--- config.mk ---
export PLATFORM = ihp-sg13g2
export DESIGN_NAME = qcore_ctrl_pipe
export DESIGN_NICKNAME = d
export VERILOG_FILES = /design/src/rtl/qcore_ctrl_pipe.sv
export SDC_FILE = /design/constraint.sdc
export NUM_CORES = 1
export LEC_CHECK = 0
export CAP_MARGIN = 20
export CORE_ASPECT_RATIO = 0.6
export CORE_UTILIZATION = 45
export CTS_CLUSTER_SIZE = 4
export DETAILED_ROUTE_END_ITERATION = 10
export DONT_BUFFER_PORTS = 1
export MAX_ROUTING_LAYER = Metal4
export SYNTH_ARGS = -nofsm -noshare
export SYNTH_HDL_FRONTEND = slang
export SYNTH_SLANG_ARGS = --single-unit
--- constraint.sdc ---
create_clock -name clk_i -period 1.4 [get_ports clk_i]
set_clock_uncertainty 0.1 [all_clocks]
set_input_delay 0.21 -clock clk_i [delete_from_list [all_inputs] [get_ports clk_i]]
set_output_delay 0.21 -clock clk_i [all_outputs]
set_load 0.005 [all_outputs]
--- src/rtl/qcore_ctrl_pipe.sv ---
// qcore_ctrl_pipe: RD/X1/X2/WR control-word sequencer with hold, bubble, flush and stall watchdog.
// Defining QPROC_PIPE_STATS_EN adds stall_id/stall_rd/flush event counters.
module qcore_ctrl_pipe #(
    parameter int CTRL_W    = 12,
    parameter int STALL_MAX = 64
) (
    input  logic              clk_i,
    input  logic              rst_ni,
    input  logic              halt_i,
    input  logic              flush_i,
    input  logic              bubble_id_i,
    input  logic              bubble_rd_i,
    input  logic              id_vld_i,
    input  logic [CTRL_W-1:0] id_ctrl_i,
    output logic              id_hold_o,
    output logic              rd_vld_o,
    output logic              x1_vld_o,
    output logic              x2_vld_o,
    output logic              wr_vld_o,
    output logic [CTRL_W-1:0] rd_ctrl_o,
    output logic [CTRL_W-1:0] x1_ctrl_o,
    output logic [CTRL_W-1:0] x2_ctrl_o,
    output logic [CTRL_W-1:0] wr_ctrl_o,
    output logic              pipe_empty_o,
    input  logic              clr_err_i,
`ifdef QPROC_PIPE_STATS_EN
    output logic [31:0]       stall_id_cnt_o,
    output logic [31:0]       stall_rd_cnt_o,
    output logic [31:0]       flush_cnt_o,
`endif
    output logic              stall_err_o
);
    localparam logic [1:0]  RUN    = 2'd0;
    localparam logic [1:0]  STALL  = 2'd1;
    localparam logic [1:0]  HALTED = 2'd2;
    localparam logic [15:0] SMAX   = 16'(STALL_MAX);

    // Each stage holds {valid, ctrl}; a bubble is all-zero.
    logic [CTRL_W:0] rd_q, rd_d, x1_q, x1_d, x2_q, x2_d, wr_q, wr_d;
    logic [15:0]     cnt_q, cnt_d;
    logic            err_q, err_d;
    logic [1:0]      mode;

    always_comb begin
        mode  = halt_i ? HALTED : (!flush_i && (bubble_id_i || bubble_rd_i)) ? STALL : RUN;
        rd_d  = rd_q;
        x1_d  = x1_q;
        x2_d  = x2_q;
        wr_d  = wr_q;
        if (!halt_i) begin
            x2_d = x1_q;
            wr_d = x2_q;
            if (flush_i) begin
                rd_d = '0;
                x1_d = '0;
            end else if (bubble_rd_i) begin
                x1_d = '0;
            end else begin
                x1_d = rd_q;
                rd_d = (bubble_id_i || !id_vld_i) ? '0 : {1'b1, id_ctrl_i};
            end
        end
        cnt_d = (mode == HALTED) ? cnt_q :
                (mode == STALL)  ? ((cnt_q == SMAX) ? cnt_q : cnt_q + 16'd1) : 16'd0;
        // Fires only on the edge the counter first reaches the limit; set beats clear.
        err_d = (mode == STALL && cnt_q != SMAX && cnt_q + 16'd1 == SMAX) || (err_q && !clr_err_i);
    end

    always_ff @(posedge clk_i or negedge rst_ni) begin
        if (!rst_ni) begin
            rd_q  <= '0;
            x1_q  <= '0;
            x2_q  <= '0;
            wr_q  <= '0;
            cnt_q <= '0;
            err_q <= 1'b0;
        end else begin
            rd_q  <= rd_d;
            x1_q  <= x1_d;
            x2_q  <= x2_d;
            wr_q  <= wr_d;
            cnt_q <= cnt_d;
            err_q <= err_d;
        end
    end

`ifdef QPROC_PIPE_STATS_EN
    logic [31:0] sid_q, sid_d, srd_q, srd_d, fl_q, fl_d;

    always_comb begin
        sid_d = clr_err_i ? 32'd0 : (mode == STALL && !bubble_rd_i) ? sid_q + 32'd1 : sid_q;
        srd_d = clr_err_i ? 32'd0 : (mode == STALL && bubble_rd_i) ? srd_q + 32'd1 : srd_q;
        fl_d  = clr_err_i ? 32'd0 : (!halt_i && flush_i) ? fl_q + 32'd1 : fl_q;
    end

    always_ff @(posedge clk_i or negedge rst_ni) begin
        if (!rst_ni) begin
            sid_q <= '0;
            srd_q <= '0;
            fl_q  <= '0;
        end else begin
            sid_q <= sid_d;
            srd_q <= srd_d;
            fl_q  <= fl_d;
        end
    end

    assign stall_id_cnt_o = sid_q;
    assign stall_rd_cnt_o = srd_q;
    assign flush_cnt_o    = fl_q;
`endif

    assign id_hold_o    = halt_i || (!flush_i && (bubble_id_i || bubble_rd_i));
    assign rd_vld_o     = rd_q[CTRL_W];
    assign x1_vld_o     = x1_q[CTRL_W];
    assign x2_vld_o     = x2_q[CTRL_W];
    assign wr_vld_o     = wr_q[CTRL_W];
    assign rd_ctrl_o    = rd_q[CTRL_W-1:0];
    assign x1_ctrl_o    = x1_q[CTRL_W-1:0];
    assign x2_ctrl_o    = x2_q[CTRL_W-1:0];
    assign wr_ctrl_o    = wr_q[CTRL_W-1:0];
    assign pipe_empty_o = !(rd_q[CTRL_W] || x1_q[CTRL_W] || x2_q[CTRL_W] || wr_q[CTRL_W]);
    assign stall_err_o  = err_q;
endmodule
==> impl_metrics.yaml <==
route:
  metal2Wirelength_um: 5848
  routed_wl_um: 11350
  metal3_length_um: 5345
  post_drt_wl_per_cell_um: 33.09
  drc_errors: 0
  vias: 2279
  drtAntennaViolNets: 0
  viasPerCell: 6.644
  wl_metal4_um: 156
  drt-pass1-iter-count: 4
  first_iter_violations: 184
hold_path:
  hp-class: "primary input to flop"
  hold_start: "halt_i"
worst_setup_path:
  startpoint_type: "primary input"
  r2r_start: "cnt_q[0]$_DFFE_PN0P_"
  crit_required_ns: 1.47
  critPathKind: "primary input to flop"
  crit_path_end_kind: "flop"
  arrival_ns: 1.36
  cp-startpoint: "halt_i"
  critPathMaxFanout: 30
sta:
  drv_fanout: 5
  hold_viol: 0
  slew_violations: 0
  whs_ns: 0.004612
  period_needed_ns: 1.287
  setup_viol: 0
  slew-limit-headroom_pct: 69.81
  finalSetupTns_ns: 0
  fin_crit_sh_pct: 91.95
  worstMarginPinSlew_ns: 0.7569
  fmax_mhz: 776.9
  rsz0062_at_grt: "false"
placed_design:
  numPortBuffers: 0
  place.gp.congestion: 0.6115
  place_hpwl_um: 6984
run:
  cap_viol_max_count: 0
finish:
  drive_above_1_share_pct: 6.706
  final_net_count: 354
  area_growth_pct: 25.81
  diodes: 0
  utilization_pct: 58.63
die:
  die_x_um: 178.0
  die-area_um2: 21510
  io-pin-count: 75
  taps: 0
  core.rowCount: 22
  die_y_um: 120.8
  core_um2: 11860
  start_util_pct: 46.60
logic_synthesis:
  synthFlopType: "dfrbpq_1"
  synth-seq-cells: 69
  synth_top_area_share_pct: 61.19
  ys_warn_count: 1
  synthTopCellsByArea: "dfrbpq_1, mux2_1, a22oi_1, inv_1, o21ai_1"
  yosysTopAreaCell: "dfrbpq_1"
  yosysUniqueCellTypes: 26
  synth_common_cells: "dfrbpq_1, inv_1, a22oi_1"
  syn_area_per_cell_um2: 20.16
  synth_area_um2: 5525
  synth_fp_nets: 294
  yosysMostFrequentCell: "dfrbpq_1"
  ys_seq_area_share_pct: 61.19
  synthCells: 274
cts:
  cts.sinks: 69
  numCtsBuffers: 17
  insertion_delay_ns: 0.29
  clk_root_buffer_cell: "buf_8"
  cts_tree: "done"
  htree_levels: 4
  cts_setup_buffers: 0
  clkSlewWorstSetupHoldPaths_ns: 0.03
  clockBufferDepth: 2
outcome:
  violations: "max-fanout violations"
  status: "finished with violations"
grt:
  track_usage_pct: 10.00
  gr-total-overflow: 0
  antenna_found_initial: 0
  grt_max_degree: 70
  grt_pass1_vias: 2384
  grt_first_pass_wirelength_um: 16930
power:
  cellPowerDensity_nw_per_um2: 770.7
  p_leak_nw: 366.7
  total_power_mw: 5.357
  worst_ir_drop_vdd_mv: 10.27
-- stage by stage --
stage | instance area [um2] | setup slack (ns) | instances
floorplan | 5525 | 0.3125 | 274
finish | 6951 | 0.1128 | 343
detailed placement | 5434 | 0.1827 | 269
CTS | 6831 | 0.008967 | 333
global route | 6951 | 0.03049 | 343
global placement | 5434 | 0.1678 | 269
-- area by class of cell --
class / instances / area, um2
clock buffers: 17 / 749.3
clock inverters: 11 / 59.88
fillers: 576 / 4904
inverters: 36 / 196.0
multi-input cells: 154 / 1782
flip-flops and latches: 69 / 3380
repair buffers: 56 / 783.8
-- timing repair --
action                     CTS  global route
hold endpoints to repair   133            12
gates resized for setup      0             1
setup endpoints to repair    0             8
hold buffers                36             5
-- layer usage --
layer	vias to the layer above	track usage [%]	share of wire (%)
Metal5	-	-	0
Metal1	1161	-	-
Metal4	0	0	1.4
Metal2	1080	17.40	52
Metal3	38	11.96	47
-- path summary, 6_finish.rpt --
path / end / slack (ns) / cells after the start
min: cnt_q[1]$_DFFE_PN0P_ / 0.005 / 2
min reg2reg: stall_err_o$_DFF_PN0_ / 0.21 / 2
max: x2_q[8]$_DFFE_PN0N_ / 0.11 / 5
max reg2reg: cnt_q[7]$_DFFE_PN0P_ / 0.16 / 5
min in group asynchronous: cnt_q[9]$_DFFE_PN0P_ / 0.46 / 1
max in group asynchronous: x1_q[11]$_DFFE_PN0N_ / 0.19 / 1
-- worst max-delay path: stages --
cell	delay (ns)
dlygate4sd3_1	0.38
buf_1	0.20
buf_1	0.20
buf_2	0.19
mux2_1	0.18
-- power breakdown --
part / total [mW] / internal (mW) / switching (mW)
Combinational: 0.179 / 0.0907 / 0.0884
Sequential: 2.76 / 2.73 / 0.0319
Clock: 2.42 / 1.73 / 0.691
-- cells in the final DEF, fill, tap and decap left out --
| cell | Yosys | layout |
|---|---|---|
| nand3b_1 | 4 | 4 |
| o21ai_1 | 14 | 14 |
| or2_1 | 3 | 3 |
| nand2b_1 | 3 | 3 |
| buf_1 | 7 | 12 |
| and4_2 | 1 | 1 |
| and4_1 | 6 | 6 |
| nor3_1 | 7 | 7 |
| dfrbpq_1 | 69 | 69 |
| nand3_1 | 13 | 13 |
| a21o_1 | 3 | 3 |
| nor2_1 | 8 | 8 |
| nor2_2 | 1 | 1 |
| buf_8 | 3 | 1 |
| mux2_1 | 28 | 28 |
| nor4_1 | 5 | 5 |
| inv_1 | 36 | 47 |
| buf_2 | 5 | 3 |
| a21oi_1 | 6 | 6 |
| and3_1 | 1 | 1 |
| nor4_2 | 1 | 1 |
| or4_1 | 1 | 1 |
| dlygate4sd3_1 | 0 | 41 |
| and2_1 | 1 | 1 |
| buf_16 | 0 | 16 |
| nand2_1 | 11 | 11 |
| a22oi_1 | 30 | 30 |
| nand4_1 | 7 | 7 |
-- state kept, by name (all words and copies together), names as in the netlist --
register	cells
stall_err_o	1
x1_q	13
rd_q	13
cnt_q	16
x2_q	13
wr_q	13
-- cells by family (layout without fill, tap and decap cells) --
group	after synthesis	count (layout)	synth area share (%)
flops	69	69	61.19
mux	28	28	9.197
compound gates	53	53	9.867
simple gates	73	73	13.17
buf+inv	51	120	6.569
(Power assumes the default switching activity.)
